==> config.mk <==
export PLATFORM = asap7
export DESIGN_NAME = systolic_column_accumulator_flat
export DESIGN_NICKNAME = d
export VERILOG_FILES = /design/src/rtl/systolic_column_accumulator_if.sv /design/src/rtl/systolic_column_accumulator.sv /design/src/flat_wrapper.sv
export SDC_FILE = /design/constraint.sdc
export NUM_CORES = 1
export LEC_CHECK = 0
export BUFFER_PORTS_ARGS = -buffer_cell BUFx2_ASAP7_75t_R
export CAP_MARGIN = 20
export CELL_PAD_IN_SITES_DETAIL_PLACEMENT = 0
export CELL_PAD_IN_SITES_GLOBAL_PLACEMENT = 1
export CORE_AREA = 1 1 17.4 12.7
export CORNER = TC
export CTS_BUF_LIST = BUFx8_ASAP7_75t_R
export CTS_CLUSTER_SIZE = 10
export DETAILED_ROUTE_END_ITERATION = 8
export DIE_AREA = 0 0 18.4 13.7
export HOLD_SLACK_MARGIN = 5.0
export PLACE_DENSITY = 0.85
export SLEW_MARGIN = 20
export SYNTH_ARGS = -nofsm -noshare
export SYNTH_HDL_FRONTEND = slang
export SYNTH_SLANG_ARGS = --single-unit
==> constraint.sdc <==
# times in ps, capacitances in fF
create_clock -name clk_in -period 475 [get_ports clk_in]
set_input_delay 47.5 -clock clk_in [delete_from_list [all_inputs] [get_ports clk_in]]
set_output_delay 47.5 -clock clk_in [all_outputs]
set_load 2 [all_outputs]
==> src/rtl/systolic_column_accumulator_if.sv <==
// Partial-sum input stream, configuration and result handshake for one column accumulator.
interface systolic_column_accumulator_if #(
  parameter int unsigned FIXED_POINT_WIDTH    = 16,
  parameter int unsigned PARTIAL_SUM_WIDTH_IN = 17,
  parameter int unsigned TILE_COUNT_WIDTH     = 8
);
  logic                            start_in;
  logic [TILE_COUNT_WIDTH-1:0]     tile_count_in;
  logic [FIXED_POINT_WIDTH-1:0]    bias_in;
  logic [PARTIAL_SUM_WIDTH_IN-1:0] partial_sum_in;
  logic                            partial_sum_valid_in;
  logic                            partial_sum_ready_out;
  logic [FIXED_POINT_WIDTH-1:0]    result_out;
  logic                            result_valid_out;
  logic                            result_ready_in;
  logic                            overflow_out;
  logic                            busy_out;

  modport master (
    output start_in, tile_count_in, bias_in, partial_sum_in, partial_sum_valid_in, result_ready_in,
    input  partial_sum_ready_out, result_out, result_valid_out, overflow_out, busy_out
  );

  modport slave (
    input  start_in, tile_count_in, bias_in, partial_sum_in, partial_sum_valid_in, result_ready_in,
    output partial_sum_ready_out, result_out, result_valid_out, overflow_out, busy_out
  );
endinterface

==> src/rtl/systolic_column_accumulator.sv <==
// Accumulates K-tile partial sums of one systolic column onto a bias and emits a saturated Q result.
// Optional output ReLU enabled by defining SYSTOLIC_COLUMN_ACCUMULATOR_RELU_EN.
module systolic_column_accumulator #(
  parameter int unsigned FIXED_POINT_WIDTH    = 16,
  parameter int unsigned FIXED_POINT_POSITION = 10,
  parameter int unsigned PARTIAL_SUM_WIDTH_IN = 17,
  parameter int unsigned ACCUM_WIDTH          = 28,
  parameter int unsigned TILE_COUNT_WIDTH     = 8
) (
  input logic                          clk_in,
  input logic                          rst_in,
  systolic_column_accumulator_if.slave bus
);
  localparam int unsigned SEXT_PS  = ACCUM_WIDTH - PARTIAL_SUM_WIDTH_IN;
  localparam int unsigned SEXT_B   = ACCUM_WIDTH - FIXED_POINT_WIDTH;
  localparam int unsigned CNT_W    = TILE_COUNT_WIDTH + 1;
  localparam logic signed [ACCUM_WIDTH-1:0] SAT_MAX = {{(SEXT_B+1){1'b0}}, {(FIXED_POINT_WIDTH-1){1'b1}}};
  localparam logic signed [ACCUM_WIDTH-1:0] SAT_MIN = {{(SEXT_B+1){1'b1}}, {(FIXED_POINT_WIDTH-1){1'b0}}};

  if (ACCUM_WIDTH < PARTIAL_SUM_WIDTH_IN + TILE_COUNT_WIDTH + 1 || ACCUM_WIDTH <= FIXED_POINT_WIDTH) begin : g_bad_accum
    $error("ACCUM_WIDTH too narrow to accumulate without wrap");
  end
  if (FIXED_POINT_POSITION >= FIXED_POINT_WIDTH) begin : g_bad_fraction
    $error("FIXED_POINT_POSITION must be below FIXED_POINT_WIDTH");
  end

  typedef enum logic [1:0] {IDLE, ACCUM, OUTPUT} state_t;

  state_t                         state_q;
  logic signed [ACCUM_WIDTH-1:0]  acc_q;
  logic [TILE_COUNT_WIDTH-1:0]    count_q;
  logic [TILE_COUNT_WIDTH-1:0]    limit_q;
  logic [FIXED_POINT_WIDTH-1:0]   result_q;
  logic                           result_valid_q;
  logic                           overflow_q;
  logic                           psum_ready_q;
  logic                           busy_q;

  logic signed [ACCUM_WIDTH-1:0]  psum_ext_c;
  logic signed [ACCUM_WIDTH-1:0]  bias_ext_c;
  logic signed [ACCUM_WIDTH-1:0]  acc_sum_c;
  logic [TILE_COUNT_WIDTH-1:0]    limit_c;
  logic [FIXED_POINT_WIDTH-1:0]   sat_c;
  logic [FIXED_POINT_WIDTH-1:0]   final_c;
  logic                           sat_hit_c;
  logic                           last_beat_c;
  logic                           load_c;

  // Datapath: extension, running sum, single output saturation stage.
  always_comb begin
    psum_ext_c  = {{SEXT_PS{bus.partial_sum_in[PARTIAL_SUM_WIDTH_IN-1]}}, bus.partial_sum_in};
    bias_ext_c  = {{SEXT_B{bus.bias_in[FIXED_POINT_WIDTH-1]}}, bus.bias_in};
    acc_sum_c   = acc_q + psum_ext_c;
    limit_c     = (bus.tile_count_in == '0) ? TILE_COUNT_WIDTH'(1) : bus.tile_count_in;
    last_beat_c = ({1'b0, count_q} + CNT_W'(1)) == {1'b0, limit_q};
    sat_hit_c   = 1'b0;
    sat_c       = acc_sum_c[FIXED_POINT_WIDTH-1:0];
    if (acc_sum_c > SAT_MAX) begin
      sat_c     = {1'b0, {(FIXED_POINT_WIDTH-1){1'b1}}};
      sat_hit_c = 1'b1;
    end else if (acc_sum_c < SAT_MIN) begin
      sat_c     = {1'b1, {(FIXED_POINT_WIDTH-1){1'b0}}};
      sat_hit_c = 1'b1;
    end
`ifdef SYSTOLIC_COLUMN_ACCUMULATOR_RELU_EN
    final_c = sat_c[FIXED_POINT_WIDTH-1] ? '0 : sat_c;
`else
    final_c = sat_c;
`endif
    // A start is taken from IDLE, or from OUTPUT only when the result is handed off that cycle.
    load_c = bus.start_in && ((state_q == IDLE) || ((state_q == OUTPUT) && bus.result_ready_in));
  end

  always_ff @(posedge clk_in) begin
    if (rst_in) begin
      state_q        <= IDLE;
      acc_q          <= '0;
      count_q        <= '0;
      limit_q        <= '0;
      result_q       <= '0;
      result_valid_q <= 1'b0;
      overflow_q     <= 1'b0;
      psum_ready_q   <= 1'b0;
      busy_q         <= 1'b0;
    end else if (load_c) begin
      acc_q          <= bias_ext_c;
      limit_q        <= limit_c;
      count_q        <= '0;
      overflow_q     <= 1'b0;
      result_valid_q <= 1'b0;
      psum_ready_q   <= 1'b1;
      busy_q         <= 1'b1;
      state_q        <= ACCUM;
    end else begin
      case (state_q)
        ACCUM: begin
          if (bus.partial_sum_valid_in) begin
            acc_q   <= acc_sum_c;
            count_q <= count_q + TILE_COUNT_WIDTH'(1);
            if (last_beat_c) begin
              result_q       <= final_c;
              overflow_q     <= sat_hit_c;
              result_valid_q <= 1'b1;
              psum_ready_q   <= 1'b0;
              state_q        <= OUTPUT;
            end
          end
        end
        OUTPUT: begin
          if (bus.result_ready_in) begin
            result_valid_q <= 1'b0;
            busy_q         <= 1'b0;
            state_q        <= IDLE;
          end
        end
        default: state_q <= IDLE;
      endcase
    end
  end

  assign bus.result_out            = result_q;
  assign bus.result_valid_out      = result_valid_q;
  assign bus.overflow_out          = overflow_q;
  assign bus.partial_sum_ready_out = psum_ready_q;
  assign bus.busy_out              = busy_q;
endmodule
==> src/flat_wrapper.sv <==
// flat-port wrapper written by rule: the top's interface ports become plain ports
module systolic_column_accumulator_flat 
#(
  parameter int unsigned FIXED_POINT_WIDTH    = 16,
  parameter int unsigned FIXED_POINT_POSITION = 10,
  parameter int unsigned PARTIAL_SUM_WIDTH_IN = 17,
  parameter int unsigned ACCUM_WIDTH          = 28,
  parameter int unsigned TILE_COUNT_WIDTH     = 8
)
  (clk_in, rst_in, bus_start_in, bus_tile_count_in, bus_bias_in, bus_partial_sum_in, bus_partial_sum_valid_in, bus_result_ready_in, bus_partial_sum_ready_out, bus_result_out, bus_result_valid_out, bus_overflow_out, bus_busy_out);
  systolic_column_accumulator_if #(.FIXED_POINT_WIDTH(FIXED_POINT_WIDTH), .PARTIAL_SUM_WIDTH_IN(PARTIAL_SUM_WIDTH_IN), .TILE_COUNT_WIDTH(TILE_COUNT_WIDTH)) bus_i ();
  input logic clk_in;
  input logic rst_in;
  input wire logic [$bits(bus_i.start_in)-1:0] bus_start_in;
  input wire logic [$bits(bus_i.tile_count_in)-1:0] bus_tile_count_in;
  input wire logic [$bits(bus_i.bias_in)-1:0] bus_bias_in;
  input wire logic [$bits(bus_i.partial_sum_in)-1:0] bus_partial_sum_in;
  input wire logic [$bits(bus_i.partial_sum_valid_in)-1:0] bus_partial_sum_valid_in;
  input wire logic [$bits(bus_i.result_ready_in)-1:0] bus_result_ready_in;
  output wire logic [$bits(bus_i.partial_sum_ready_out)-1:0] bus_partial_sum_ready_out;
  output wire logic [$bits(bus_i.result_out)-1:0] bus_result_out;
  output wire logic [$bits(bus_i.result_valid_out)-1:0] bus_result_valid_out;
  output wire logic [$bits(bus_i.overflow_out)-1:0] bus_overflow_out;
  output wire logic [$bits(bus_i.busy_out)-1:0] bus_busy_out;
  assign bus_i.start_in = bus_start_in;
  assign bus_i.tile_count_in = bus_tile_count_in;
  assign bus_i.bias_in = bus_bias_in;
  assign bus_i.partial_sum_in = bus_partial_sum_in;
  assign bus_i.partial_sum_valid_in = bus_partial_sum_valid_in;
  assign bus_i.result_ready_in = bus_result_ready_in;
  assign bus_partial_sum_ready_out = bus_i.partial_sum_ready_out;
  assign bus_result_out = bus_i.result_out;
  assign bus_result_valid_out = bus_i.result_valid_out;
  assign bus_overflow_out = bus_i.overflow_out;
  assign bus_busy_out = bus_i.busy_out;
  systolic_column_accumulator #(.FIXED_POINT_WIDTH(FIXED_POINT_WIDTH), .FIXED_POINT_POSITION(FIXED_POINT_POSITION), .PARTIAL_SUM_WIDTH_IN(PARTIAL_SUM_WIDTH_IN), .ACCUM_WIDTH(ACCUM_WIDTH), .TILE_COUNT_WIDTH(TILE_COUNT_WIDTH)) u_core (.clk_in(clk_in), .rst_in(rst_in), .bus(bus_i));
endmodule
# Yosys cells after proc, flatten, opt, wreduce, memory -nomap -nowiden
# Index checks and enable logic that the tools add are counted.
word_totals:
  romBits: 0
  memories: 0
  in_bits: 46
  regBits: 66
  out_inout_bits: 20
  mem_bits_rw: 0
  latchBits: 0
  elab_cells: 69
op_classes:
  n_shift: 0
  bitwise: 1
  n_addsub: 3
  muxes: 23
  n_eq_ne: 9
  n_lt_le_gt_ge: 2
  n_div: 0
  reduce_logical: 21
  multipliers: 0
op_table:
  columns: ["operator", "count"]
  rows:
  - ["2-to-1 mux 28 bit", 3]
  - ["2-to-1 mux 16 bit", 2]
  - ["adder 28 x 17 -> 28 bit", 1]
  - ["> comparator 28 x 16 -> 1 bit, second input constant", 1]
  - ["< comparator 28 x 16 -> 1 bit, second input constant", 1]
  - ["2-to-1 mux 1 bit", 12]
  - ["AND reduction 3 bit", 4]
  - ["nonzero test 2 bit", 6]
  - ["adder 8 x 1 -> 9 bit, second input constant", 1]
  - ["equality test 9 x 8 -> 1 bit", 1]
  - ["adder 8 x 1 -> 8 bit, second input constant", 1]
  - ["zero test 8 bit", 1]
  - ["2-to-1 mux 8 bit", 1]
  - ["AND reduction 4 bit", 2]
  - ["2-to-1 mux 2 bit", 3]
  - ["!= test 3 x 2 -> 1 bit, second input constant", 2]
  - ["AND reduction 2 bit", 3]
  - ["!= test 2 bit, second input constant", 2]
  - ["one-hot mux 2 bit (2 select lines)", 1]
  - ["!= test 3 x 1 -> 1 bit, second input constant", 1]
  - ["equality test 2 x 1 -> 1 bit, second input constant", 1]
  - ["equality test 2 bit, second input constant", 1]
  - ["logical AND 1 bit", 2]
  - ["zero test 2 bit", 1]
  - ["other kinds (5)", 5]

# Logic depth before layout (Yosys ltp)
# Gate-level depths: netlist of run 1.
logic_depth:
  ltp_word: 6
  depth_mapped: 15
  mapped_depth_nobuf: 14

# Worst setup path before layout of run 1
# Ideal clock, no wire load.
synth_path:
  path_kind: "reg2reg"
  start: "register u_core.acc_q[0]"
  end: "register u_core.result_q[0], in the netlist u_core.bus.result_out[0]"
  period_less_slack_ps: 501.9
  stages_incl_launch_ff: 15
  slack_ps: -26.9
  setup_time_ps: 20.3
  t_arrival_ps: 481.7
  path_buffers: 1
  required_time_ps: 454.7
  path_cell_list: "DFFHQNx1 > NOR2x1 > FAx1 > INVx1 > MAJx2 > MAJx2 > AO221x1 > AND2x2 > OR2x2 > XOR2x2 > AND5x1 > AND5x1 > OA21x2 > BUFx4f > AO221x2"
synth_via:
  elab_chain_len: 4
  elab_cells_between_ends: 5
  cone_classes: "add/sub (1); order compare (2); mux (2)"
synth_rtl:
  columns: ["item", "line", "rtl"]
  rows:
  - ["from (decl)", "systolic_column_accumulator.sv:30", "logic signed [ACCUM_WIDTH-1:0] acc_q;"]
  - ["from (signal assigned)", "systolic_column_accumulator.sv:86", "acc_q <= bias_ext_c;"]
  - ["from (signal assigned)", "systolic_column_accumulator.sv:98", "acc_q <= acc_sum_c;"]
  - ["adder 28 x 17 -> 28 bit *", "systolic_column_accumulator.sv:53", "acc_sum_c = acc_q + psum_ext_c;"]
  - ["< comparator 28 x 16 -> 1 bit", "systolic_column_accumulator.sv:61", "end else if (acc_sum_c < SAT_MIN) begin"]
  - ["2-to-1 mux 16 bit", "systolic_column_accumulator.sv:61", null]
  - ["2-to-1 mux 16 bit *", "systolic_column_accumulator.sv:58", "if (acc_sum_c > SAT_MAX) begin"]
  - ["to (signal assigned)", "systolic_column_accumulator.sv:101", "result_q <= final_c;"]
  - ["to (decl)", "systolic_column_accumulator.sv:33", "logic [FIXED_POINT_WIDTH-1:0] result_q;"]
# Mark *: on every way between the ends. The rest lies on a longest branch, timed or not.
# A chain may end at the register's enable or synchronous reset.

# Final worst setup path of run 1
layout_path:
  start: "register u_core.acc_q[0]"
  end: "register u_core.result_q[12], in the netlist u_core.bus.result_out[12]"
# Same word-level chain as after synthesis.

==> results.md, run 1 <==
- The run finished, with violations left.
- The checks that failed: setup timing.
- Across all setup checks in the final design, the least slack found is -3.49 ps.
- Measured against its own limit, the worst slew margin works out to 0.385.
- The share of final-layout standard cells stronger than drive strength 1 is 0.454.
- The routed wirelength normalized by instance count is 2.26 um.
- The worst hold path was traced through 2 stages.
- A synthesized cell averages 0.122 um2.
- The count of buffers added on input and output ports is 65.
- The post-synthesis sequential area ratio is 0.243.
- The TritonCTS clock tree is done.
- Among all cell types in the netlist, the one instantiated most often is DFFHQNx1.
- Dividing the final minimum period by the clock period gives 1.01.
- The clock sink total is 66.
- The routability congestion estimate from global placement is 0.586.
- The commonest cells after synthesis are DFFHQNx1 (66), INVx1 (64), AND2x2 (62).
- The leakage power figure is 80.7 nW.
- The number of global-route vias before repair came to 5850.
- The required time of the critical path is 516 ps.
- The final route contains 6542 vias.
- Setup repair after global routing could not meet its margin everywhere.
- The proportion of register bits with asynchronous set or reset after synthesis is 0.
- The number of levels the H-tree was split into is 3.
- Entering global routing, the biggest net connects 28 pins.
- The number of flip-flops and latches in the synthesized netlist is 66.
- The tightest min-delay check is of the primary input to flop type.
- The wire length after detailed routing is 1880 um.
- The element type at the critical path end is a flop.
- Walking the worst path, the cells encountered are NOR2x1 > FAx1 > INVx1 > MAJx2 > MAJx2 > AO221x1 > AND2x2 > OR2x2 > XOR2x2 > AND5x1 > AND5x1 > OA21x2 > AO221x2.
- The final-stage net count is 789.
- Among cell families on the critical path, the largest total delay comes from simple AND/OR/NAND/NOR gates.
- The max-slew violation count was 0.
- The power density of the placed cells is 6220 mW/mm2.
- The clock root buffer is BUFx8.
- The master of the slowest instance on the critical path is DFFHQNx1.
- After detailed placement, the total cell area comes to 87.2 um2.
- In this design, the stage delay of the slowest critical-path cell is 58 ps.
- In this run, post-CTS hold repair placed 0 buffers.
- Ranked by total cell area, the synthesized netlist is headed by DFFHQNx1 (24%), XNOR2x2 (7.9%), AND2x2 (6.9%).
- The category of the most critical setup path is flop to flop.
- The signal arrival time at the worst endpoint is 519 ps.
- The post-placement worst setup slack is -40.1 ps.
- The clock buffer count from CTS is 9.
- The number of remaining DRC errors is 0.
- In the routed layout, each cell is associated on average with a via count of 7.85.
- The number of diodes added for antenna fixing is 0.
- The net count of the mapped netlist is 697.
- The first global-routing pass estimated 2900 um of wire.
- Once the clock tree was built, the resizer swapped 0 gates to a different size.
- The number of cell instances on the worst register-to-register path is 13.
- The starting density of the core is 0.417.
- After clock tree synthesis, the clock-pin slew on the worst setup and hold paths is 18 ps.
- The global routing usage summed across all routing layers is 0.0871.
- The final-report hold violation count is 0.
- IR analysis of the VDD net gives a maximum drop of 0.00326 V.
- The number of violations of the max-capacitance limit is 0.
- The post-layout instance area is 90.6 um2.
- The number of setup violations in the final report is 8.
- The clock passes through at most 2 buffers.
- The number of design-rule violations left by the first detailed-router iteration is 227.
- The startpoint kind of the worst setup timing path is a flop.
- At the pin with the least slew margin, the transition time is 197 ps.
- The die extent in x is 18.4 um.
- The vertical die dimension is 13.7 um.
- For this run, the top clock speed supported by timing is 2.09 GHz.
- The predominant post-synthesis flop cell is DFFHQNx1.
- The largest driver fanout on the critical path is 8.
- Detailed placement ended at an HPWL of 1480 um.
- Global routing finished with a remaining overflow of 0.
- After synthesis, the netlist uses 41 different library cells.
- For the final database, setup skew stands at 4.11 ps.
- Before antenna repair, the detailed router went through 4 iterations.
- The number of buffer and inverter instances along the worst setup path is 1.
- The design draws 0.000563 W.
- The warning count from the yosys run is 1.
- The later pin in the worst-skew pair is clocked with a latency of 55 ps.
- After layout, the minimum clock period comes to 478 ps.
- The placement row count is 43.
- The total I/O pin count is 66.
- In this run the remaining antenna-violating nets after routing total 0.
- The critical path depth in cells is 13.
- The synthesized design spends more area on one cell type than any other, namely DFFHQNx1.
- Of the post-synthesis cell area, the dominant cell type holds 0.243.
- After synthesis the cells add up to 79.1 um2.
- In the synthesized netlist, the number of instances is 650.
- The die outline area is 252 um2.
- In this run the standard cell core region covers 190 um2.
- Relative to the synthesized area, the layout overhead comes to 14.5%.
==> worst reg2reg max path, delay by kind of cell, from the launching register on <==
kind | cells | stage delay (ps)
and+or+nand+nor | 5 | 148
AOI/OAI and AO/OA | 3 | 108
adders and majority gates | 3 | 99
DFF | 1 | 58
xor gates and xnor gates | 1 | 36
buffers and inverters | 1 | 18
==> cells in the final DEF (no fill, tap or decap), drive strengths merged, types with 6 or more instances in the layout <==
master / count
OA21: 28
OA211: 17
OAI21: 17
INV: 72
NAND3: 8
MAJ: 6
OR2: 18
OR5: 6
OR4: 8
AND4: 16
AO22: 8
NOR2: 19
AO221: 36
AND2: 62
OR3: 19
AO32: 6
XNOR2: 40
AND5: 7
BUF: 123
NAND2: 27
AOI21: 9
AO21: 45
AND3: 48
DFFHQN: 66
XOR2: 19
==> state kept, by name, summed over array words and instances (netlist names) <==
register and cells:
u_core.bus.partial_sum_ready_out 1, u_core.count_q 8, u_core.bus.overflow_out 1, u_core.acc_q 28
u_core.bus.result_valid_out 1, u_core.limit_q 8, u_core.bus.busy_out 1, u_core.state_q 2
u_core.bus.result_out 16
==> through the flow <==
step | instances | TNS, ps | utilization | hold WS [ps]
global route | 833 | -207 | 0.477 | 22.9
floorplan | 650 | -188 | - | 60.3
detailed placement | 806 | -588 | 0.459 | 69.3
finish | 833 | -22.0 | 0.477 | 22.0
global placement | 806 | -519 | 0.459 | 68.1
CTS | 829 | -2.93 | 0.475 | 23.5
==> cells by family (layout without fill, tap and decap cells) <==
group,count (synthesis),after routing,synth area share
AO/OA/AOI/OAI,178,179,0.268
flip-flops,66,66,0.243
XOR/XNOR,59,59,0.120
adder cells (fa/ha/maj),7,7,0.0125
AND/OR/NAND/NOR,239,240,0.283
buffers and inverters,101,196,0.0735
==> worst paths after layout <==
path	start	endpoint	slack, ps
worst min register to register	u_core.bus.overflow_out	u_core.bus.overflow_out	69
worst max register to register	u_core.acc_q[0]	u_core.bus.result_out[12]	-3
worst max-delay path	u_core.acc_q[0]	u_core.bus.result_out[12]	-3
worst min-delay path	rst_in	u_core.state_q[0]	22
==> power by group <==
group	switching [W]	total, W	internal (W)
clock	0.0000726	0.000145	0.0000721
sequential	0.0000115	0.000190	0.000178
combinational	0.000110	0.000229	0.000119
==> timing repair <==
item | CTS | global route
pin swaps | 3 | 7
setup buffers | 5 | 4
setup endpoints to repair | 15 | 16
gates cloned | 2 | 0
==> routing by layer <==
metal  vias to the layer above  global-route usage  wire length (um)
M7                           -                   0                 0
M2                        3535               0.219               774
M5                           0              0.0154                39
M6                           0                   0                 0
M3                         441               0.161               849
M4                          57              0.0297               219
M1                        2509                   -                 -
==> area by class of cell <==
| class | count | area [um2] |
|---|---|---|
| Clock buffer | 9 | 1.57 |
| Clock inverter | 7 | 0.846 |
| Fill cell | 938 | 99.3 |
| Inverter | 66 | 2.92 |
| Multi-Input combinational cell | 485 | 54.4 |
| Sequential cell | 66 | 19.2 |
| Tap cell | 86 | 2.51 |
| Timing Repair Buffer | 114 | 9.14 |
No activity file was read; power rests on OpenSTA's default activity.
==> run 2: changes to the inputs <==
clock period = 440 ps   (was 475 ps; I/O delays follow)
==> results.md, run 2 (synthesis results as in run 1) <==
- Compared with the post-synthesis result, the final layout area differs by 19.6%.
- The clock transition at the register clock pins on the worst setup and hold paths after CTS is 19 ps (about the same).
- The power density of the placed cells is 6650 mW/mm2 (+6.9%).
- The maximum ir drop on the vdd rail is 0.00439 V (+35%).
- The final-report hold violation count is 0 (unchanged).
- The slew at the pin closest to its max-slew limit came to 197 ps (-0.0979 ps).
- The clock root buffer is BUFx8.
- The slack of the critical path is -39.1 ps (-35.6 ps).
- The sum of negative setup slack was -540 ps (-518 ps).
- The worst setup path is launched from a flop.
- The vias per cell came to 7.74 (-1.4%).
- The M4 wire length is 249 um (+14%).
- The wire length after detailed routing is 1990 um (+5.8%).
- The category of the most critical setup path is flop to flop.
- The required time of the critical path is 489 ps (-27 ps).
- The count of placed standard cells including taps is 851 (+5.6%).
- The number of levels the H-tree was split into is 3 (unchanged).
- The global routing usage summed across all routing layers is 0.0937 (+0.00655).
- Counting flops per register, the top entry is u_core.acc_q.
- The largest net degree at the start of global routing is 26 (-7.1%).
- The number of setup violations in the final report is 16 (+8).
- The beginning of the worst hold path is rst_in.
- The ratio of final minimum period to clock period is 1.09 (+0.0815).
- The highest layer touched by signal routing is M5.
- The worst-case headroom to the max-slew limit is 0.386 (about the same).
- The filler cell count is 946 (+0.85%).
- The max-slew violation count is 0 (unchanged).
- The vertical die dimension was 13.7 um (unchanged).
- The start of the worst register-to-register path is u_core.acc_q[0].
- The cell-internal power was 0.000413 W (+12%).
- The worst setup path is captured at a flop.
- Setup repair after global routing could not meet its margin everywhere.
- The final-stage net count was 830 (+5.2%).
- The total cell area at the placement stage was 91.4 um2 (+4.8%).
- The M3 layer wire length in the routed design is 907 um (+6.8%).
- The routed wirelength normalized by instance count was 2.28 um (+0.88%).
- The largest driver fanout on the critical path is 8 (unchanged).
- The die outline area is 252 um2 (unchanged).
- The largest clock skew in the final design is 4.64 ps (+0.527 ps).
- The starting density of the core is 0.417 (unchanged).
- The number of remaining DRC errors is 0 (unchanged).
- The flow ran to the end, but the final reports show violations.
- The storage element area is 19.2 um2 (unchanged).
- The combined area of the multi-input logic cells is 54.6 um2 (+0.32%).
- The worst hold-check slack is 17.7 ps (-4.37 ps).
- The HPWL reported at the end of detailed placement was 1570 um (+6.4%).
- The area of the core came to 190 um2 (unchanged).
- Leaving out fill and tap cells, the most frequent cell in the layout is BUFx3.
- The wire length on M2 is 790 um (+2.1%).
- The fraction of power spent switching nets was 0.343 (-0.00143).
- The leakage power figure came to 86.5 nW (+7.2%).
- The number of violations of the max-capacitance limit is 0 (unchanged).
- The post-placement worst setup slack was -68.8 ps (-28.7 ps).
- The length of the first detailed-routing pass in iterations came to 4 (unchanged).
- The count of port buffers added during placement was 65 (unchanged).
- The post-layout instance area was 94.6 um2 (+4.4%).
- The maximum achievable frequency is 2.09 GHz (-0.12%).
- The TritonCTS clock tree is done.
- The number of global-route vias before repair came to 6087 (+4.1%).
- The clock buffer count from CTS is 9 (unchanged).
- The sum of overflow across all layers after global routing is 0 (unchanged).
- The clock sink total is 66 (unchanged).
- The worst-skew pair later-pin latency was 56 ps (about the same).
- The total number of vias is 6765 (+3.4%).
- The net load switching power is 0.000216 W (+11%).
- The share of final-layout standard cells stronger than drive strength 1 is 0.484 (+0.0297).
- The die extent in x was 18.4 um (unchanged).
- The wire length of the first global-routing pass is 3090 um (+6.6%).
- The final antenna-violating net count is 0 (unchanged).
- The worst hold path belongs to the class primary input to flop.
- The maximum buffer depth of the clock tree is 2 (unchanged).
- The count of hold buffers inserted by post-cts repair is 0 (unchanged).
- The share of power burned in registers is 0.322 (-0.014).
- The part of the power in the clock network is 0.249 (-0.008).
- The number of diodes added for antenna fixing is 0 (unchanged).
- The final reports fail on setup timing.
- The proportion of power drawn by combinational gates is 0.429 (+0.022).
- The total I/O pin count is 66 (unchanged).
- In the layout the commonest cells are BUFx3 (84), DFFHQNx1 (66), BUFx2 (65).
- The routability congestion estimate from global placement is 0.589 (+0.53%).
- The placement row count was 43 (unchanged).
- The number of design-rule violations left by the first detailed-router iteration is 134 (-41%).
- The number of standard cells in the final layout excluding fillers came to 874 (+4.9%).
- The number of flip-flops under the largest register name is 28 (unchanged).
- Tracing the worst setup path back leads to its startpoint at u_core.acc_q[0].
- The final critical delay including setup and external delays is 479 ps (+0.588 ps).
- The signal arrival time at the worst endpoint was 528 ps (+9 ps).
run 2: cell types whose count changed in the layout (fill, tap and decap cells not counted), sizes merged:
cell	previous run	this run
BUF	123	164
run 2: through the flow:
stage	total power, W	util
finish	0.000629	0.498
global route	0.000647	0.498
CTS	0.000626	0.496
detailed placement	0.000472	0.481
global placement	0.000469	0.481
floorplan	0.000403	-
run 2: cell type report:
class,count,share of cell area
multi-input combinational,485,0.577
sequential,66,0.203
timing repair buffer,155,0.137
inverter,66,0.0308
tap,86,0.0265
clock buffer,9,0.0166
clock inverter,7,0.00909
run 2: timing repair:
item,4_1_cts,5_1_grt
setup buffers,2,3
gates cloned,1,1
setup endpoints to repair,16,16
gates resized for setup,1,0
pin swaps,2,1
run 2: path summary, 6_finish.rpt:
path	endpoint	slack, ps	depth (start not counted)
setup reg to reg	u_core.bus.result_out[5]	-39	13
hold / removal	u_core.state_q[0]	18	2
hold reg to reg	u_core.bus.overflow_out	72	2
setup / recovery	u_core.bus.result_out[5]	-39	13
run 2: power by group through the flow:
stage | clock (W) | combinational (W) | sequential, W
after floorplan | 0 | 0.000198 | 0.000205
after global placement | 0 | 0.000261 | 0.000208
after detailed placement | 0 | 0.000264 | 0.000208
after CTS | 0.000158 | 0.000266 | 0.000202
after global routing | 0.000164 | 0.000280 | 0.000203
final | 0.000157 | 0.000270 | 0.000202
run 2: worst max-delay path, cell delays in order (launching register included):
cell and delay, ps:
DFFHQNx1 58, NOR2x1 19, FAx1 31, INVx1 17, MAJx2 34, MAJx2 31
AO221x1 39, AND3x1 22, AOI211x1 16, XNOR2x2 42, OR3x1 30, OR5x1 59
AND3x4 36, AO221x2 38
run 2: routing by layer:
layer	GRT usage	vias to the layer above
M5	0.0166	0
M1	-	2591
M2	0.237	3612
M7	0	-
M6	0	0
M4	0.0281	74
M3	0.174	488
==> run 3: changes to the inputs <==
CORE_AREA = 2 2 18.4 13.7   (was 1 1 17.4 12.7)
DIE_AREA = 0 0 20.4 15.7   (was 0 0 18.4 13.7)
SKIP_CTS_REPAIR_TIMING = 1   (was unset)
==> results.md, run 3 (synthesis results as in run 1) <==
- The area growth from synthesis to layout is 18.8%.
- The category of the most critical setup path is flop to flop.
- The number of global-route vias before repair is 6082 (-0.082%).
- The net load switching power is 0.000208 W (-3.4%).
- STA classifies the critical path endpoint as a flop.
- The die outline area is 320 um2 (+27%).
- The vias per cell was 7.77 (+0.34%).
- The tightest min-delay check is of the primary input to flop type.
- The leakage power figure is 86.4 nW (-0.11%).
- The worst-case headroom to the max-slew limit was 0.403 (+0.0168).
- The cell-internal power was 0.000410 W (-0.66%).
- The largest driver fanout on the critical path was 8 (unchanged).
- Counting flops per register, the top entry is u_core.acc_q.
- The post-layout instance area is 94.0 um2 (-0.68%).
- The sum of negative setup slack is -524 ps (+15.7 ps).
- The endpoint of the most critical register-to-register path is u_core.bus.result_out[5].
- The total I/O pin count came to 66 (unchanged).
- The startpoint identified for the worst register-to-register timing path is u_core.acc_q[0].
- The slack of the critical path is -38.8 ps (+0.268 ps).
- The starting density of the core came to 0.428 (+0.0113).
- The max-slew violation count is 0 (unchanged).
- The storage element area came to 19.2 um2 (unchanged).
- In this run the most used layer during global routing was M2.
- The routability congestion estimate from global placement is 0.608 (+3.3%).
- The clock buffer count from CTS came to 9 (unchanged).
- The count of port buffers added during placement is 65 (unchanged).
- The vertical die dimension is 15.7 um (+15%).
- The share of power burned in registers was 0.325 (+0.003).
- The number of cells on the worst hold path came to 2 (unchanged).
- The number of remaining DRC errors came to 0 (unchanged).
- The sum of overflow across all layers after global routing was 0 (unchanged).
- The proportion of power drawn by combinational gates is 0.432 (+0.003).
- STA classifies the critical path startpoint as a flop.
- The filler cell count came to 920 (-2.7%).
- The placement row count is 42 (-2.3%).
- The global routing usage summed across all routing layers came to 0.0733 (-0.0204).
- The maximum achievable frequency is 2.09 GHz (about the same).
- The minimum setup slack among reg-to-reg paths is -39 ps (about the same).
- The master of the slowest instance on the critical path is DFFHQNx1.
- The required time of the critical path is 482 ps (-7 ps).
- The final antenna-violating net count is 0 (unchanged).
- The root buffer cell chosen for the clock tree is BUFx8.
- The total number of vias was 6765 (unchanged).
- The routed wirelength normalized by instance count is 2.33 um (+2.2%).
- The worst hold-check slack is 22.5 ps (+4.81 ps).
- The number of setup violations in the final report is 16 (unchanged).
- The fraction of the core area covered by cells at the end of the flow is 0.508 (+0.0101).
- The maximum buffer depth of the clock tree is 2 (unchanged).
- The length of the first detailed-routing pass in iterations is 4 (unchanged).
- The number of levels the H-tree was split into came to 3 (unchanged).
- The peak per-stage delay on the critical path came to 58 ps (about the same).
- The run finished, with violations left.
- Grouping stages by cell kind, the critical path spends the most delay in simple AND/OR/NAND/NOR gates.
- The clock transition at the register clock pins on the worst setup and hold paths after CTS is 16 ps (-3 ps).
- The final-report hold violation count was 0 (unchanged).
- The final critical delay including setup and external delays is 479 ps (-0.268 ps).
- The largest clock skew in the final design is 3.80 ps (-0.837 ps).
- The clock sink total is 66 (unchanged).
- The ratio of final minimum period to clock period came to 1.09 (about the same).
- The final-stage net count is 829 (-0.12%).
- The HPWL reported at the end of detailed placement is 1600 um (+1.6%).
- The area of the core is 185 um2 (-2.6%).
- The power density of the placed cells is 6580 mW/mm2 (-0.94%).
- The slew at the pin closest to its max-slew limit is 191 ps (-5.39 ps).
- The fraction of power spent switching nets is 0.337 (-0.00638).
- The global-route track usage on M3 is 0.136 (-0.0389).
- The M2 layer usage reported by global route was 0.181 (-0.0564).
- The signal on the critical path passes through NOR2x1 > FAx1 > INVx1 > MAJx2 > MAJx2 > AO221x1 > AND2x2 > OR2x2 > XOR2x2 > AND5x1 > AND5x1 > OA21x2 > AO221x2.
- The number of flip-flops under the largest register name came to 28 (unchanged).
- The number of buffer and inverter instances along the worst setup path is 1 (unchanged).
- TritonCTS built the clock tree.
- The critical path depth in cells is 13 (unchanged).
- The part of the power in the clock network is 0.243 (-0.006).
- The maximum ir drop on the vdd rail is 0.00390 V (-11%).
- The worst hold path begins at rst_in.
- The share of final-layout standard cells stronger than drive strength 1 came to 0.482 (-0.00193).
- The M4 track demand over resource in global routing is 0.0268 (-0.00130).
- The number of violations of the max-capacitance limit is 0 (unchanged).
- The number of cell instances on the worst register-to-register path is 13 (unchanged).
- The number of design-rule violations left by the first detailed-router iteration is 195 (+46%).
- The wire length of the first global-routing pass is 3100 um (+0.45%).
- Setup repair after global routing could not meet its margin everywhere.
- The total cell area at the placement stage came to 91.2 um2 (-0.16%).
- The library cells used most frequently in the layout, excluding fill and tap cells, are BUFx3 (83), DFFHQNx1 (66), BUFx2 (65).
- The die extent in x is 20.4 um (+11%).
- For hold timing, the worst endpoint is u_core.state_q[1].
- The largest net degree at the start of global routing is 26 (unchanged).
- The checks that failed: setup timing.
- The wire length after detailed routing is 2030 um (+1.9%).
- Leaving out fill and tap cells, the most frequent cell in the layout is BUFx3.
- The combined area of the multi-input logic cells is 54.4 um2 (-0.32%).
- The signal arrival time at the worst endpoint was 521 ps (-7 ps).
- The number of diodes added for antenna fixing came to 0 (unchanged).
- The worst-skew pair later-pin latency is 54 ps (about the same).
[run 3: changes by cell type in the layout (fill, tap and decap cells not counted), sizes merged]
cell and change:
BUF -1, CKINVDC -1, INV +1
[run 3: worst max path at each step]
stage / endpoint / slack (ps) / from
final: u_core.bus.result_out[5] / -39 / u_core.acc_q[0]
after global routing: u_core.bus.result_out[5] / -47 / u_core.acc_q[0]
after CTS: u_core.bus.result_out[12] / -44 / u_core.acc_q[1]
after detailed placement: u_core.bus.result_out[2] / -66 / bus_partial_sum_in[0]
after global placement: u_core.bus.result_out[3] / -57 / bus_partial_sum_in[0]
after floorplan: u_core.bus.result_out[0] / -53 / u_core.acc_q[0]
[run 3: cell type report]
cell class	count	area share
sequential	66	0.205
tap	84	0.0261
inverter	66	0.0310
clock inverter	7	0.00574
clock buffer	9	0.0168
timing repair buffer	154	0.137
multi-input combinational	485	0.579
[run 3: power groups by stage]
stage | registers (W) | logic, W | clock network [W]
2_1_floorplan | 0.000205 | 0.000198 | 0
3_3_place_gp | 0.000207 | 0.000259 | 0
3_5_place_dp | 0.000207 | 0.000262 | 0
4_1_cts | 0.000201 | 0.000263 | 0.000151
5_1_grt | 0.000202 | 0.000278 | 0.000157
6_report | 0.000201 | 0.000267 | 0.000150
[run 3: stage by stage]
| step | instances | setup slack, ps | power (W) |
|---|---|---|---|
| floorplan | 650 | -53.3 | 0.000403 |
| global placement | 848 | -57.4 | 0.000466 |
| detailed placement | 848 | -66.1 | 0.000469 |
| CTS | 864 | -43.7 | 0.000615 |
| global route | 871 | -47.5 | 0.000636 |
| finish | 871 | -38.8 | 0.000619 |
[run 3: layer usage]
layer,up-vias,wire [um]
M7,-,0
M6,0,0
M5,0,60
M4,47,248
M3,465,910
M2,3664,810
M1,2589,-
[run 3: worst register-to-register path: stages (launching register included)]
cell      delay, ps
DFFHQNx1         58
NOR2x1           21
FAx1             33
INVx1            17
MAJx2            32
MAJx2            28
AO221x1          37
AND2x2           28
OR2x2            24
XOR2x2           37
AND5x1           37
AND5x1           43
OA21x2           38
AO221x2          37
